`src/rtl/note_tone_pkg.sv`:
```
// Shared constants for the note tone bank: octave-0 half-period table,
// note indices and the per-channel state encoding.
package note_tone_pkg;

  localparam int NOTE_MAX = 11;

  localparam int NOTE_C  = 0;
  localparam int NOTE_CS = 1;
  localparam int NOTE_D  = 2;
  localparam int NOTE_DS = 3;
  localparam int NOTE_E  = 4;
  localparam int NOTE_F  = 5;
  localparam int NOTE_FS = 6;
  localparam int NOTE_G  = 7;
  localparam int NOTE_GS = 8;
  localparam int NOTE_A  = 9;
  localparam int NOTE_AS = 10;
  localparam int NOTE_B  = 11;

  // Half-period in 50 MHz cycles for octave 0: round(25e6 / f)
  localparam int unsigned NOTE_TBL_C  = 1528902;
  localparam int unsigned NOTE_TBL_CS = 1443098;
  localparam int unsigned NOTE_TBL_D  = 1362102;
  localparam int unsigned NOTE_TBL_DS = 1285651;
  localparam int unsigned NOTE_TBL_E  = 1213489;
  localparam int unsigned NOTE_TBL_F  = 1145381;
  localparam int unsigned NOTE_TBL_FS = 1081095;
  localparam int unsigned NOTE_TBL_G  = 1020421;
  localparam int unsigned NOTE_TBL_GS = 963154;
  localparam int unsigned NOTE_TBL_A  = 909091;
  localparam int unsigned NOTE_TBL_AS = 858068;
  localparam int unsigned NOTE_TBL_B  = 809910;

  typedef enum logic [1:0] {
    CH_IDLE,
    CH_RUN,
    CH_RUN_PEND
  } ch_state_e;

  function automatic int unsigned note_period(input logic [3:0] note);
    case (int'(note))
      NOTE_C:  return NOTE_TBL_C;
      NOTE_CS: return NOTE_TBL_CS;
      NOTE_D:  return NOTE_TBL_D;
      NOTE_DS: return NOTE_TBL_DS;
      NOTE_E:  return NOTE_TBL_E;
      NOTE_F:  return NOTE_TBL_F;
      NOTE_FS: return NOTE_TBL_FS;
      NOTE_G:  return NOTE_TBL_G;
      NOTE_GS: return NOTE_TBL_GS;
      NOTE_A:  return NOTE_TBL_A;
      NOTE_AS: return NOTE_TBL_AS;
      NOTE_B:  return NOTE_TBL_B;
      default: return 0;
    endcase
  endfunction

endpackage

```
`src/rtl/note_tone_channel.sv`:
```
// One square-wave channel: divider counter plus a queued threshold that is
// swapped in only at a half-period boundary so the output never glitches.
module note_tone_channel
  import note_tone_pkg::*;
#(
  parameter int CNT_W = 21
) (
  input  logic             clk,
  input  logic             rst,
  input  logic             wr,
  input  logic [CNT_W-1:0] thr,
  input  logic             gate,
  output logic             tone,
  output logic             tick,
  output logic             pending
);

  ch_state_e        state;
  logic [CNT_W-1:0] cnt;
  logic [CNT_W-1:0] active_thr;
  logic [CNT_W-1:0] pend_thr;
  logic             boundary;

  assign boundary = (cnt == active_thr - CNT_W'(1));

  always_ff @(posedge clk) begin
    if (rst) begin
      state      <= CH_IDLE;
      cnt        <= '0;
      active_thr <= CNT_W'(NOTE_TBL_A);
      pend_thr   <= CNT_W'(NOTE_TBL_A);
      tone       <= 1'b0;
      tick       <= 1'b0;
      pending    <= 1'b0;
    end else begin
      tick <= 1'b0;
      case (state)
        CH_IDLE: begin
          cnt     <= '0;
          tone    <= 1'b0;
          pending <= 1'b0;
          if (wr) begin
            active_thr <= thr;
            if (gate) state <= CH_RUN;
          end
        end
        default: begin
          if (wr && !gate) begin
            state      <= CH_IDLE;
            cnt        <= '0;
            tone       <= 1'b0;
            pending    <= 1'b0;
            active_thr <= thr;
          end else begin
            // A boundary always closes on the threshold it started with;
            // a write landing on the same edge waits for the next one.
            if (boundary) begin
              cnt  <= '0;
              tone <= ~tone;
              tick <= 1'b1;
              if (state == CH_RUN_PEND) active_thr <= pend_thr;
            end else begin
              cnt <= cnt + CNT_W'(1);
            end
            if (wr) begin
              pend_thr <= thr;
              pending  <= 1'b1;
              state    <= CH_RUN_PEND;
            end else if (boundary) begin
              pending <= 1'b0;
              state   <= CH_RUN;
            end
          end
        end
      endcase
    end
  end

endmodule

```
`src/rtl/note_tone_bank.sv`:
```
// Multi-channel tone generator: validates and decodes writes, derives the
// octave-shifted threshold and fans it out to the per-channel dividers.
module note_tone_bank
  import note_tone_pkg::*;
#(
  parameter int N_CH    = 4,
  parameter int OCT_W   = 3,
  parameter int MAX_OCT = 7,
  parameter int CNT_W   = 21
) (
  input  logic                                    clk,
  input  logic                                    rst,
  input  logic                                    wr_en,
  input  logic [((N_CH > 1) ? $clog2(N_CH) : 1)-1:0] wr_ch,
  input  logic [3:0]                              wr_note,
  input  logic [OCT_W-1:0]                        wr_oct,
  input  logic                                    wr_gate,
  output logic                                    wr_err,
  output logic [N_CH-1:0]                         tone_out,
  output logic [N_CH-1:0]                         edge_tick,
  output logic [N_CH-1:0]                         pending
);

  int unsigned      ch_i;
  int unsigned      oct_i;
  int unsigned      note_i;
  logic             fields_ok;
  logic [CNT_W-1:0] thr;

  // Fields widened so range checks stay meaningful for any port width
  assign ch_i   = 32'(wr_ch);
  assign oct_i  = 32'(wr_oct);
  assign note_i = 32'(wr_note);

  assign fields_ok = (note_i <= unsigned'(NOTE_MAX)) &&
                     (oct_i <= unsigned'(MAX_OCT)) &&
                     (ch_i < unsigned'(N_CH));

  assign thr = CNT_W'(note_period(wr_note)) >> wr_oct;

  always_ff @(posedge clk) begin
    if (rst) wr_err <= 1'b0;
    else     wr_err <= wr_en && !fields_ok;
  end

  for (genvar i = 0; i < N_CH; i++) begin : g_ch
    logic ch_wr;
    assign ch_wr = wr_en && fields_ok && (ch_i == unsigned'(i));

    note_tone_channel #(.CNT_W(CNT_W)) u_ch (
      .clk    (clk),
      .rst    (rst),
      .wr     (ch_wr),
      .thr    (thr),
      .gate   (wr_gate),
      .tone   (tone_out[i]),
      .tick   (edge_tick[i]),
      .pending(pending[i])
    );
  end

endmodule

```
`config.mk`:
```
export PLATFORM = ihp-sg13g2
export DESIGN_NAME = note_tone_bank
export DESIGN_NICKNAME = d
export VERILOG_FILES = /design/src/rtl/note_tone_pkg.sv /design/src/rtl/note_tone_channel.sv /design/src/rtl/note_tone_bank.sv
export SDC_FILE = /design/constraint.sdc
export NUM_CORES = 1
export LEC_CHECK = 0
export CAP_MARGIN = 20
export CORE_AREA = 20 20 359 362
export DETAILED_ROUTE_END_ITERATION = 16
export DIE_AREA = 0 0 379 382
export DONT_BUFFER_PORTS = 1
export RECOVER_POWER = 25
export REMOVE_ABC_BUFFERS = 1
export SETUP_SLACK_MARGIN = 0.15
export SLEW_MARGIN = 25
export SYNTH_ARGS = -nofsm -noshare
export SYNTH_HDL_FRONTEND = slang
export SYNTH_SLANG_ARGS = --single-unit
```
`constraint.sdc`:
```
create_clock -name clk -period 3.73 [get_ports clk]
set_clock_uncertainty 0.1 [all_clocks]
set_input_delay 0.373 -clock clk [delete_from_list [all_inputs] [get_ports clk]]
set_output_delay 0.373 -clock clk [all_outputs]
set_load 0.05 [all_outputs]
```
==> Word-level counts from Yosys, hierarchy flattened <==
Memory sizes are Yosys's and may differ from the RTL's.
Index checks and enable logic that the tools add are counted.
{ "word_totals": {"memories": 1, "mem_bits_ro": 336, "input_bits": 13, "reg_bits": 273} }
{ "classes": {"n_lt_le_gt_ge": 3, "bitwise": 12, "n_addsub": 8, "shifts": 1, "muxes": 53, "eq_ne": 19, "reduce_logical": 55} }
{ "memory_table": {"columns": ["name", "words", "width", "rd", "rd_clocked_by_memory_dff", "wr", "line_no", "source"], "rows": [
  ["(no name shown)", 16, 21, 1, 0, 0, "note_tone_pkg.sv:41", "case (int'(note))"]
]} }
{ "op_table": {"columns": ["op", "n"], "rows": [
  ["21-bit two-way mux", 20],
  ["21-bit by 1-bit adder with 21-bit output (second input constant)", 4],
  ["21-bit == test", 4],
  ["21-bit by 1-bit subtractor with 21-bit output (second input constant)", 4],
  ["2-bit two-way mux", 21],
  ["3-bit AND reduction", 12],
  ["3-bit nonzero test", 12],
  ["32-bit logical NOT", 1],
  ["21-bit by 3-bit >> shifter with 21-bit output", 1],
  ["4-bit OR reduction", 4],
  ["2-bit == test (second input constant)", 6],
  ["1-bit logical AND", 12],
  ["1-bit two-way mux", 12],
  ["1-bit NOT", 12],
  ["3-bit OR reduction", 4],
  ["2-bit logical NOT", 4],
  ["2-bit by 1-bit inequality test with 1-bit output (second input constant)", 4],
  ["2-bit inequality test (second input constant)", 4],
  ["2-bit nonzero test", 4],
  ["4-bit less-or-equal comparator (second input constant)", 1],
  ["3-bit less-or-equal comparator (second input constant)", 1],
  ["2-bit by 3-bit < comparator with 1-bit output (second input constant)", 1],
  ["2-bit by 1-bit == test with 1-bit output (second input constant)", 1],
  ["1-bit logical NOT", 2]
]} }

==> Depth between registers and ports, before layout <==
Gate-level depths: netlist (run 1).
{ "logic_depth": {"depth_word": 8, "mapped_depth": 15} }

==> Hierarchy <==
A second synthesis (run 1) with hierarchy kept.
{ "unflattened": {"hier_cells": 2240, "hier_area_um2": 33766.3} }
{ "modules_own_cells": {"columns": ["mod", "n_inst", "area_per_inst_um2", "cells_per_inst"], "rows": [
  ["note_tone_channel at g_ch[0].u_ch ...", 2, 7453.5, 472],
  ["note_tone_channel at g_ch[3].u_ch", 1, 7708.9, 493],
  ["note_tone_channel at g_ch[2].u_ch", 1, 7671.2, 461],
  ["note_tone_bank", 1, 3479.2, 342]
]} }

==> Least setup slack after synthesis (run 1) <==
Ideal clock, no wire load.
{ "synth_timing": {"path_type": "flip-flop to flip-flop", "from": "reg g_ch[2].u_ch.active_thr[4]", "to": "reg g_ch[2].u_ch.active_thr[7]", "setup_slack_ns": 1.689, "setup_ns": 0.122, "stages_incl_launch_ff": 13, "period_less_slack_ns": 2.041, "required_ns": 3.508, "path_buffers": 4, "arrival_ns": 1.819, "path_cell_list": "dfrbpq_1 buf_8 nor4_2 nand4_1 or4_1 and3_2 or4_1 buf_4 or4_2 buf_8 buf_16 nand2_2 mux2_1"} }
{ "synth_between": {"elab_chain_cells": 4} }
{ "synth_lines": {"columns": ["element", "line_no", "source"], "rows": [
  ["from (decl)", "note_tone_channel.sv:20", "logic [CNT_W-1:0] active_thr;"],
  ["from (signal assigned)", "note_tone_channel.sv:30", "active_thr <= CNT_W'(NOTE_TBL_A);"],
  ["from (signal assigned)", "note_tone_channel.sv:43", "active_thr <= thr;"],
  ["from (signal assigned)", "note_tone_channel.sv:53", "active_thr <= thr;"],
  ["21-bit by 1-bit subtractor with 21-bit output", "note_tone_channel.sv:24", "assign boundary = (cnt == active_thr - CNT_W'(1));"],
  ["21-bit == test", "note_tone_channel.sv:24", null],
  ["3-bit nonzero test (no line)", null, null],
  ["3-bit AND reduction (no line)", null, null]
]} }
No other way between the ends.
A chain may end at the register's enable or synchronous reset.

==> Worst setup path in the final report (run 1) <==
{ "layout_timing": {"from": "reg g_ch[0].u_ch.active_thr[0]", "to": "reg g_ch[0].u_ch.cnt[2]"} }
{ "layout_between": {"elab_chain_cells": 3} }
{ "layout_lines": {"columns": ["element", "line_no", "source"], "rows": [
  ["from (decl)", "note_tone_channel.sv:20", null],
  ["from (signal assigned)", "note_tone_channel.sv:30", null],
  ["from (signal assigned)", "note_tone_channel.sv:43", null],
  ["from (signal assigned)", "note_tone_channel.sv:53", null],
  ["21-bit by 1-bit subtractor with 21-bit output", "note_tone_channel.sv:24", null],
  ["21-bit == test", "note_tone_channel.sv:24", null],
  ["4-bit OR reduction (no line)", null, null],
  ["to (signal assigned)", "note_tone_channel.sv:63", "cnt <= cnt + CNT_W'(1);"],
  ["to (decl)", "note_tone_channel.sv:19", "logic [CNT_W-1:0] cnt;"]
]} }
No other way between the ends.

==> results of run 1 <==
==> placed cells by master (no fill, tap or decap), types with 3 or more instances in the layout <==
master    instances
a21o_1           24
a21oi_1         147
a221oi_1         75
a22oi_1          20
and2_1           59
and3_1           21
and4_1           22
buf_1           108
buf_16           50
dfrbpq_1        273
inv_1            57
mux2_1           58
nand2_1         203
nand2_2           3
nand2b_1         66
nand3_1          93
nand3b_1         18
nand4_1          51
nor2_1          218
nor2b_1          41
nor3_1           95
nor3_2           13
nor4_1           35
nor4_2            8
o21ai_1         172
or2_1            64
or3_1            18
or4_1            12
tiehi           273
xnor2_1          76
xor2_1           80
==> final cells by class <==
type                            instances  area, sq um  area share, %
Timing Repair Buffer                  108          784           2.17
Clock inverter                          1         5.44         0.0151
Tie cell                              273         1980           5.50
Multi-Input combinational cell       1698        17300           48.1
Sequential cell                       273        13400           37.1
Clock buffer                           50         2270           6.29
Inverter                               56          305          0.846
==> logic make-up after synthesis <==
logic type,count (synthesis),share of synthesized area (%)
compound gates,439,13.2
xor+xnor,156,6.62
buf+inv,414,10.2
flops,273,39.1
mux,59,3.14
other cells,1,0.0212
simple gates,1044,27.7
==> registers in the layout (all words and copies together) (netlist names) <==
register,count
g_ch.u_ch.pend_thr,84
g_ch.u_ch.state,8
wr_err,1
g_ch.u_ch.cnt,84
g_ch.u_ch.tone,4
g_ch.u_ch.tick,4
g_ch.u_ch.pending,4
g_ch.u_ch.active_thr,84
==> power breakdown <==
group          switching [W]  internal [W]  total (W)
Combinational       0.000278      0.000142   0.000420
Clock               0.000944       0.00195    0.00290
Sequential         0.0000344       0.00387    0.00390
==> how the worst max path moves through the flow <==
stage | end | slack [ns] | cells past startpoint
3_5_place_dp | g_ch[0].u_ch.cnt[2]$_SDFF_PP0_ | 0.99 | 11
2_1_floorplan | g_ch[1].u_ch.active_thr[11]$_SDFFE_PP1P_ | 1.14 | 8
4_1_cts | g_ch[0].u_ch.cnt[2]$_SDFF_PP0_ | 0.99 | 11
6_report | g_ch[0].u_ch.cnt[2]$_SDFF_PP0_ | 1.02 | 11
3_3_place_gp | g_ch[1].u_ch.active_thr[0]$_SDFFE_PP1P_ | 1.08 | 10
5_1_grt | g_ch[3].u_ch.cnt[1]$_SDFF_PP0_ | 0.72 | 10
==> routing by layer <==
metal / track usage [%] / part of all wire, % / wire length (um) / vias to the layer above
Metal1: - / - / - / 8139
Metal4: 0.149 / 3.6 / 2350 / 4
Metal5: 0 / 0.041 / 27 / -
Metal3: 10.0 / 48 / 31100 / 345
Metal2: 13.2 / 49 / 31600 / 6897
==> worst max-delay path: stages (launching register included) <==
cell and delay (ns):
dfrbpq_1 0.21, nor3_1 0.36, and4_1 0.24, buf_1 0.17
nand4_1 0.20, a221oi_1 0.22, nand3_1 0.14, nor4_2 0.27
nand2b_1 0.21, buf_1 0.19, buf_1 0.21, nor2_1 0.07
==> through the flow <==
| stage | cells | hold slack, ns |
|---|---|---|
| 2_1_floorplan | 2300 | 0.170 |
| 3_3_place_gp | 2408 | 0.186 |
| 3_5_place_dp | 2408 | 0.193 |
| 4_1_cts | 2459 | 0.126 |
| 5_1_grt | 2459 | 0.117 |
| 6_report | 2459 | 0.106 |
==> results.ini, run 1 <==
[outcome]
status = completed

[route]
wl_per_cell_um = 26.5
ant_nets = 0
vias = 15400
routed_wl_um = 65100
vias_per_cell = 6.26
dr.pass1.iters = 4
drc = 0
first_iter_violations = 708

[layout]
nets = 2467
drive_gt1_share_pct = 3.25
num_antenna_cells = 0
final_area_sq_um = 36100
fill_cells = 7546
syn2layout_area_growth_pct = 5.41
fin_util_pct = 31.7

[synthesis]
syn_area_per_cell_sq_um = 14.3
synth_cell_types = 41
yosys-top-cells-count = dfrbpq_1 (273), buf_1 (265), nor2_1 (218)
ys_seq_area_share_pct = 39.1
yosys-top-cells-area = dfrbpq_1 (39%), buf_1 (5.6%), nor2_1 (4.6%)
syn-instance-count = 2386
synth_top_area_share_pct = 39.1
yosysMostFrequentCell = dfrbpq_1
syn-cell-area_sq_um = 34200
yosys_register_bits = 273
yosysTopAreaCell = dfrbpq_1
ys_warn_count = 1
synthFlopType = dfrbpq_1

[die]
core_area_sq_um = 114000
die_x_um = 379
start_util_pct = 30.0
die-height_um = 382
taps = 0
io_pins = 26
num_rows = 89
die-area_sq_um = 145000

[global_routing]
globalRouteTotalUtil_pct = 5.78
grt_max_degree = 155
grt_overflow_total = 0
antenna_found_initial = 0
grt_pass1_wl_um = 102000
first_global_vias = 15400

[placed_design]
place_ws_ns = 0.991
postPlaceCellArea_sq_um = 33800
dp_hpwl_um = 47100
gp_congestion = 0.471
portBuffers = 0

[timing]
drv_fanout = 0
finalCriticalPeriod_ns = 2.71
finalSetupTns_ns = 0
relSlewSlack_pct = 68.3
hold_viol = 0
tightestPinTransition_ns = 0.794
setup_viol = 0
fmax_ghz = 0.368
finalCritPeriodShare_pct = 72.8
final_max_slew_viol_count = 0
rsz0062_at_grt = no
setup_ws_ns = 1.02

[worst_setup_path]
rr_worst_depth = 11
cp.required_ns = 3.78
worstSetupEndpointType = flip-flop
worstPathArrival_ns = 2.76
crit_type = reg -> reg
r2r-start = g_ch[0].u_ch.active_thr[0]$_SDFFE_PP1P_
critPathLaunch = g_ch[0].u_ch.active_thr[0]$_SDFFE_PP1P_
path_max_fanout = 8
r2r_setup_slack_ns = 1.02
r2r-end = g_ch[0].u_ch.cnt[2]$_SDFF_PP0_
start_kind = flip-flop

[flow_run]
max_cap_viol_count = 0

[pwr]
powerDensity_nw_per_um2 = 200
peakVddDrop_v = 0.00381
p_leak_nw = 5010
fin_total_pwr_w = 0.00722

[clocking]
cts-resized-gates = 0
root_buffer = buf_16
ctsHoldBuffers = 0
cts_sinks = 273
clk_pin_slew_ns = 0.02
h-tree-depth = 3
cts_buffers = 44
clk_path_buf_depth = 3
tritoncts = built
clk_latency_ns = 0.27
post-cts-setup-buffers = 0

[hold_path]
hp-start = rst
min_path_cells = 1
worstHoldPathType = in -> reg
whs_endpoint = g_ch[2].u_ch.pend_thr[3]$_SDFFE_PP0P_

Note: power is estimated with default switching activity, not from simulation.
==> inputs of run 2 (changes only) <==
==> constraint.sdc (replaced) <==
create_clock -name clk -period 2.3 [get_ports clk]
set_clock_uncertainty 0.1 [all_clocks]
set_input_delay 0.23 -clock clk [delete_from_list [all_inputs] [get_ports clk]]
set_output_delay 0.23 -clock clk [all_outputs]
set_load 0.05 [all_outputs]
==> run 2 against run 1 <==
Against the previous run: the flow now finishes with violations (hold timing); sequential share of layout area down 1.1 points; worst hold slack worse by 0.14 ns; non-clock buffer count up 100; first-iteration DRC count up 14%; sequential cell count unchanged; combinational power up 71%; die area unchanged; global-route usage up 0.099 points; via count up 2.3%; clock-buffer cell count unchanged; largest cell class unchanged.
==> results.ini, run 2 (same netlist as run 1, synthesis figures left out) <==
[outcome]
status = complete, but fails checks
violations = hold timing

[layout]
nets = 2567  ; +4.1%
final_cell_mix = tiehi (273), dfrbpq_1 (271), nor2_1 (218), nand2_1 (203), o21ai_1 (172)
final_area_sq_um = 37100  ; +3.0%
final_common_cell = tiehi
largestRegisters = g_ch.u_ch.active_thr: 84 flops, g_ch.u_ch.cnt: 84 flops, g_ch.u_ch.pend_thr: 84 flops
num_antenna_cells = 0  ; unchanged
drive_gt1_share_pct = 5.51  ; +2.3 points
syn2layout_area_growth_pct = 8.53
fin_cells = 2559  ; +4.1%
fill_cells = 7535  ; -0.15%

[worst_setup_path]
cp_top_family = simple AND/OR/NAND/NOR gates
path_buf_inv = 2  ; -1
cp_num_cells = 10  ; -1
rr_worst_depth = 10  ; -1
path_max_fanout = 8  ; unchanged
worstPathArrival_ns = 2.16  ; -0.60 ns
critPathLaunch = g_ch[2].u_ch.active_thr[0]$_SDFFE_PP1P_
crit_type = reg -> reg
r2r-start = g_ch[2].u_ch.active_thr[0]$_SDFFE_PP1P_
cp.required_ns = 2.34  ; -1.44 ns
cp_slowest_cell = or4_2
start_kind = flip-flop
cp_cell_sequence = nor4_2 -> buf_2 -> nand4_1 -> or4_1 -> and3_2 -> or4_1 -> or4_2 -> buf_4 -> a221oi_1 -> o21ai_1
worstSetupEndpointType = flip-flop
cpPeakStageDelay_ns = 0.26  ; -0.10 ns
cp_common_cell = or4_1

[die]
num_rows = 89  ; unchanged
start_util_pct = 30.0  ; unchanged
die_x_um = 379  ; unchanged
die-height_um = 382  ; unchanged
io_pins = 26  ; unchanged
taps = 0  ; unchanged
die-area_sq_um = 145000  ; unchanged
core_area_sq_um = 114000  ; unchanged

[hold_path]
min_path_cells = 1  ; unchanged
hp-start = rst
worstHoldPathType = in -> reg

[pwr]
p_clk_share_pct = 39.9  ; -0.2 points
p_seq_share_pct = 54.0  ; about the same
p_leak_nw = 4940  ; -1.4%
peakVddDrop_v = 0.00979  ; +160%
internal_power_w = 0.00968  ; +63%
combPwrFrac_pct = 6.1  ; +0.3 points
power_switching_w = 0.00203  ; +62%
powerDensity_nw_per_um2 = 316  ; +58%
p_sw_share_pct = 17.3  ; -0.079 points

[clocking]
h-tree-depth = 3  ; unchanged
clk_pin_slew_ns = 0.03  ; about the same
cts_sinks = 273  ; unchanged
tritoncts = built
root_buffer = buf_16
clk_latency_ns = 0.27  ; about the same
clk_path_buf_depth = 3  ; unchanged
cts_buffers = 44  ; unchanged

[timing]
finalCritPeriodShare_pct = 92.0  ; +19 points
final_max_slew_viol_count = 0  ; unchanged
whs_ns = -0.0387  ; -0.144 ns
drv_fanout = 0  ; unchanged
rsz0062_at_grt = yes
finalSetupTns_ns = 0  ; unchanged
setup_ws_ns = 0.183  ; -0.833 ns
hold_viol = 9  ; +9
fmax_ghz = 0.472  ; +28%
finalCriticalPeriod_ns = 2.12  ; -0.597 ns
relSlewSlack_pct = 71.9  ; +3.6 points
setup_viol = 0  ; unchanged
tightestPinTransition_ns = 0.704  ; -0.0905 ns

[global_routing]
grt_overflow_total = 0  ; unchanged
grt_max_degree = 155  ; unchanged
antenna_found_initial = 0  ; unchanged
grt_pass1_wl_um = 104000  ; +2.3%
first_global_vias = 15900  ; +3.0%
globalRouteTotalUtil_pct = 5.88  ; +0.099 points

[placed_design]
dp_hpwl_um = 48700  ; +3.3%
placed_cells = 2479  ; +2.9%
gp_congestion = 0.472  ; about the same
place_ws_ns = 0.0319  ; -0.959 ns
postPlaceCellArea_sq_um = 34400  ; +1.9%
portBuffers = 0  ; unchanged

[route]
ant_nets = 0  ; unchanged
vias = 15700  ; +2.3%
dr.pass1.iters = 4  ; unchanged
first_iter_violations = 810  ; +14%
vias_per_cell = 6.15  ; -1.7%
drc = 0  ; unchanged
wl_per_cell_um = 26.2  ; -0.90%
routed_wl_um = 67100  ; +3.1%

[flow_run]
max_cap_viol_count = 0  ; unchanged

==> run 2: changes by cell type in the layout (fill, tap and decap cells not counted), sizes merged <==
cell	delta
buf	+99
dlygate4sd3	+1
==> run 2: routing by layer <==
layer,GRT usage [%],wire (um)
Metal2,13.5,33500
Metal5,0,21
Metal3,10.3,31900
Metal4,0,1620
==> run 2: path summary, 6_finish.rpt <==
check,endpoint,slack (ns)
setup / recovery,g_ch[2].u_ch.active_thr[5]$_SDFFE_PP1P_,0.18
hold / removal,g_ch[2].u_ch.pend_thr[2]$_SDFFE_PP0P_,-0.04
setup reg to reg,g_ch[2].u_ch.active_thr[5]$_SDFFE_PP1P_,0.18
hold reg to reg,g_ch[2].u_ch.pend_thr[3]$_SDFFE_PP0P_,0.20
==> run 2: metrics by stage <==
step / power, W / utilization [%]
global route: 0.0120 / 32.6
global placement: 0.00707 / 30.2
floorplan: 0.00682 / -
finish: 0.0117 / 32.6
CTS: 0.0118 / 32.3
detailed placement: 0.00707 / 30.2
==> run 2: what timing repair did <==
| action | 4_1_cts | 5_1_grt |
|---|---|---|
| setup buffers | 7 | 21 |
| hold buffers | 1 | 0 |
| endpoints found under the hold margin | 1 | 0 |
| resized for setup | 6 | 31 |
| pin swaps | 5 | 28 |
| endpoints found under the setup margin | 40 | 140 |
==> run 2: power by group through the flow <==
stage          Sequential (W)  Clock [W]  Combinational [W]
4_1_cts               0.00632    0.00473           0.000704
6_report              0.00633    0.00467           0.000719
2_1_floorplan         0.00635          0           0.000464
3_3_place_gp          0.00637          0           0.000697
5_1_grt               0.00633    0.00491           0.000798
3_5_place_dp          0.00637          0           0.000698
==> run 2: area by class of cell <==
cell class	count	area, sq um	share of cell area [%]
clock buffers	50	2270	6.11
clock inverters	1	5.44	0.0147
inverters	56	305	0.821
multi-input cells	1698	17500	47.0
flip-flops and latches	273	13400	36.0
tie cells	273	1980	5.34
repair buffers	208	1720	4.64
==> run 2: worst reg2reg max path: cells and delay by family, from the launching register on <==
kind | cells | stage delay, ns
compound gates | 2 | 0.30
buf+inv | 2 | 0.27
flops | 1 | 0.19
simple gates | 6 | 1.13
==> inputs of run 3 (changes only) <==
--- a/config.mk
+++ b/config.mk
@@ -5,10 +5,11 @@
 export SDC_FILE = /design/constraint.sdc
 export NUM_CORES = 1
 export LEC_CHECK = 0
+export ABC_AREA = 1
 export CAP_MARGIN = 20
-export CORE_AREA = 20 20 359 362
+export CORE_AREA = 20 20 338 341
 export DETAILED_ROUTE_END_ITERATION = 16
-export DIE_AREA = 0 0 379 382
+export DIE_AREA = 0 0 358 361
 export DONT_BUFFER_PORTS = 1
 export RECOVER_POWER = 25
 export REMOVE_ABC_BUFFERS = 1
==> run 3 against run 2 <==
Against the previous run: the flow finishes with violations (hold timing, setup timing); critical endpoint is now g_ch[2].u_ch.tick$_SDFF_PP0_; utilization grew 4.2 points; sequential share of layout area barely moved; synthesized cell count shrank 7.5%; area after synthesis is 12% lower; fmax shrank 17%; non-clock buffer count rose by 105; worst hold slack worse by 0.0083 ns; critical path depth is 13 higher; setup slack lost 0.45 ns; via count is 10% lower; wire length down 20%.
==> results.ini, run 3 <==
[synthesis]
ys_seq_area_share_pct = 44.5  ; +5.4 points
synthFlopType = dfrbpq_1
syn_area_per_cell_sq_um = 13.6  ; -5.1%
yosysMostFrequentCell = nand2_1
syn-instance-count = 2207  ; -7.5%
synth_cell_types = 32  ; -22%
yosys-top-cells-count = nand2_1 (380), nor2_1 (276), dfrbpq_1 (273)
synth_top_area_share_pct = 44.5  ; +5.4 points
yosysTopAreaCell = dfrbpq_1
yosys_register_bits = 273  ; unchanged
syn-cell-area_sq_um = 30000  ; -12%
yosys-top-cells-area = dfrbpq_1 (45%), nand2_1 (9.2%), nor2_1 (6.7%)
ys_warn_count = 1  ; unchanged

[worst_setup_path]
cp_common_cell = buf_1
cpPeakStageDelay_ns = 0.19  ; -0.07 ns
cp_cell_sequence = nor2_2 -> nand4_1 -> nor3_2 -> nand4_1 -> nor3_2 -> buf_1 -> nand4_1 -> buf_2 -> buf_1 -> nand2_1 -> nand3_1 -> nand2_1 -> nand3_1 -> buf_1 -> buf_1 -> buf_1 -> buf_1 -> buf_1 -> buf_1 -> buf_1 -> nor2_2 -> nand2_2 -> nor4_2
path_buf_inv = 10  ; +8
crit_type = reg -> reg
cp.required_ns = 2.32  ; -0.02 ns
path_max_fanout = 4  ; -4
start_kind = flip-flop
cp_top_family = simple AND/OR/NAND/NOR gates
cp_slowest_cell = nand4_1
worstPathArrival_ns = 2.59  ; +0.43 ns
worstSetupEndpointType = flip-flop

[die]
die-height_um = 361  ; -5.5%
die_x_um = 358  ; -5.5%
num_rows = 84  ; -5.6%
die-area_sq_um = 129000  ; -11%
io_pins = 26  ; unchanged
core_area_sq_um = 101000  ; -11%
start_util_pct = 29.8  ; -0.29 points
taps = 0  ; unchanged

[route]
dr.pass1.iters = 5  ; +1
wl_per_cell_um = 20.2  ; -23%
routed_wl_um = 54000  ; -20%
vias = 14100  ; -10%
ant_nets = 0  ; unchanged
first_iter_violations = 578  ; -29%
drc = 0  ; unchanged
vias_per_cell = 5.28  ; -14%

[pwr]
peakVddDrop_v = 0.0186  ; +90%
powerDensity_nw_per_um2 = 319  ; +1.0%
p_leak_nw = 4170  ; -16%
fin_total_pwr_w = 0.0119  ; +1.1%

[clocking]
tritoncts = built
clk_pin_slew_ns = 0.02  ; about the same
cts_sinks = 273  ; unchanged
clk_path_buf_depth = 3  ; unchanged
clk_latency_ns = 0.27  ; about the same
h-tree-depth = 3  ; unchanged
root_buffer = buf_16
cts_buffers = 44  ; unchanged

[global_routing]
globalRouteTotalUtil_pct = 5.44  ; -0.44 points
first_global_vias = 14600  ; -8.4%
grt_max_degree = 72  ; -54%
grt_pass1_wl_um = 86900  ; -17%
grt_overflow_total = 0  ; unchanged
antenna_found_initial = 0  ; unchanged

[flow_run]
max_cap_viol_count = 0  ; unchanged

[outcome]
status = complete, but fails checks
violations = hold timing, setup timing

[hold_path]
worstHoldPathType = in -> reg

[layout]
final_cell_mix = nand2_1 (296), tiehi (273), dfrbpq_1 (264), nor2_1 (240), buf_1 (224)
drive_gt1_share_pct = 18.1  ; +13 points
nets = 2683  ; +4.5%
fin_cells = 2675  ; +4.5%
final_common_cell = nand2_1
largestRegisters = g_ch.u_ch.active_thr: 84 flops, g_ch.u_ch.cnt: 84 flops, g_ch.u_ch.pend_thr: 84 flops
syn2layout_area_growth_pct = 23.8
num_antenna_cells = 0  ; unchanged

[timing]
fmax_ghz = 0.390  ; -17%
drv_fanout = 0  ; unchanged
final_max_slew_viol_count = 0  ; unchanged
rsz0062_at_grt = yes
setup_ws_ns = -0.263  ; -0.446 ns
finalCriticalPeriod_ns = 2.56  ; +0.446 ns
finalSetupTns_ns = -10.98  ; -10.98 ns
tightestPinTransition_ns = 0.746  ; +0.0419 ns
relSlewSlack_pct = 70.3  ; -1.7 points
finalCritPeriodShare_pct = 111  ; +19 points
setup_viol = 72  ; +72
whs_ns = -0.0470  ; -0.00833 ns
hold_viol = 14  ; +5

[placed_design]
portBuffers = 0  ; unchanged
placed_cells = 2560  ; +3.3%
gp_congestion = 0.476  ; +0.91%
dp_hpwl_um = 39200  ; -20%

-- run 3: cell count changes after synthesis, sizes merged, moves of 42 or more --
cell    before  now
a221oi      75    0
nand2      206  437
inv         56  206
nand2b      66   18
buf        357  165
a21oi      148  212
or2         65    0
mux2        59    8
and2        59    4
nand3       93  204
nor2       218  316
xor2        80   11
nor4        43    1
-- run 3: worst reg2reg max path: stages, from the launching register on --
cell and delay [ns]:
dfrbpq_2 0.18, nor2_2 0.06, nand4_1 0.19, nor3_2 0.11, nand4_1 0.18, nor3_2 0.12
buf_1 0.10, nand4_1 0.11, buf_2 0.12, buf_1 0.07, nand2_1 0.04, nand3_1 0.08
nand2_1 0.05, nand3_1 0.13, buf_1 0.10, buf_1 0.07, buf_1 0.06, buf_1 0.06
buf_1 0.07, buf_1 0.07, buf_1 0.08, nor2_2 0.06, nand2_2 0.07, nor4_2 0.13
-- run 3: power by group --
group          total, W  internal (W)  switching [W]
Combinational  0.000796      0.000287       0.000509
Clock           0.00468       0.00316        0.00152
Sequential      0.00637       0.00632      0.0000549
-- run 3: area by class of cell --
class,instances,area (sq um)
clock inverters,1,5.44
tie cells,273,1980
fillers,6493,63700
multi-input cells,1559,14900
flip-flops and latches,273,13400
repair buffers,313,3470
clock buffers,50,2270
inverters,206,1160
-- run 3: final timing paths --
check,startpoint,endpoint,slack [ns],cells after the start
max,g_ch[2].u_ch.active_thr[1]$_SDFFE_PP1P_,g_ch[2].u_ch.tick$_SDFF_PP0_,-0.26,23
max reg2reg,g_ch[2].u_ch.active_thr[1]$_SDFFE_PP1P_,g_ch[2].u_ch.tick$_SDFF_PP0_,-0.26,23
min,rst,g_ch[0].u_ch.state[1]$_SDFFE_PP0P_,-0.05,1
min reg2reg,g_ch[1].u_ch.cnt[0]$_SDFF_PP0_,g_ch[1].u_ch.cnt[0]$_SDFF_PP0_,0.18,1
-- run 3: cell families after synthesis --
kind of cell	share of synthesized area [%]
XOR/XNOR	3.43
other	0.0242
AO/OA/AOI/OAI	11.1
buffers and inverters	9.68
flip-flops	44.5
AND/OR/NAND/NOR	30.7
multiplexers	0.484
-- run 3: repair_timing --
action / 4_1_cts / 5_1_grt
setup endpoints to repair: 178 / 188
setup buffers: 41 / 19
hold buffers: 3 / 1
cloned: 0 / 0
endpoints found under the hold margin: 2 / 1
pin swaps: 53 / 60
gates resized for setup: 240 / 74
-- run 3: routing by layer --
metal | routed length [um] | track usage (%) | share of wire (%)
Metal5 | 59 | 0 | 0.11
Metal4 | 783 | 0 | 1.4
Metal3 | 24200 | 9.28 | 45
Metal2 | 29000 | 12.8 | 54
-- run 3: through the flow --
step | instance area (sq um) | setup WS (ns) | utilization, %
6_report | 37200 | -0.263 | 36.8
5_1_grt | 37200 | -0.473 | 36.8
4_1_cts | 36600 | -0.110 | 36.3
3_5_place_dp | 32500 | -0.135 | 32.2
3_3_place_gp | 32500 | -0.127 | 32.2
2_1_floorplan | 30200 | -0.380 | -
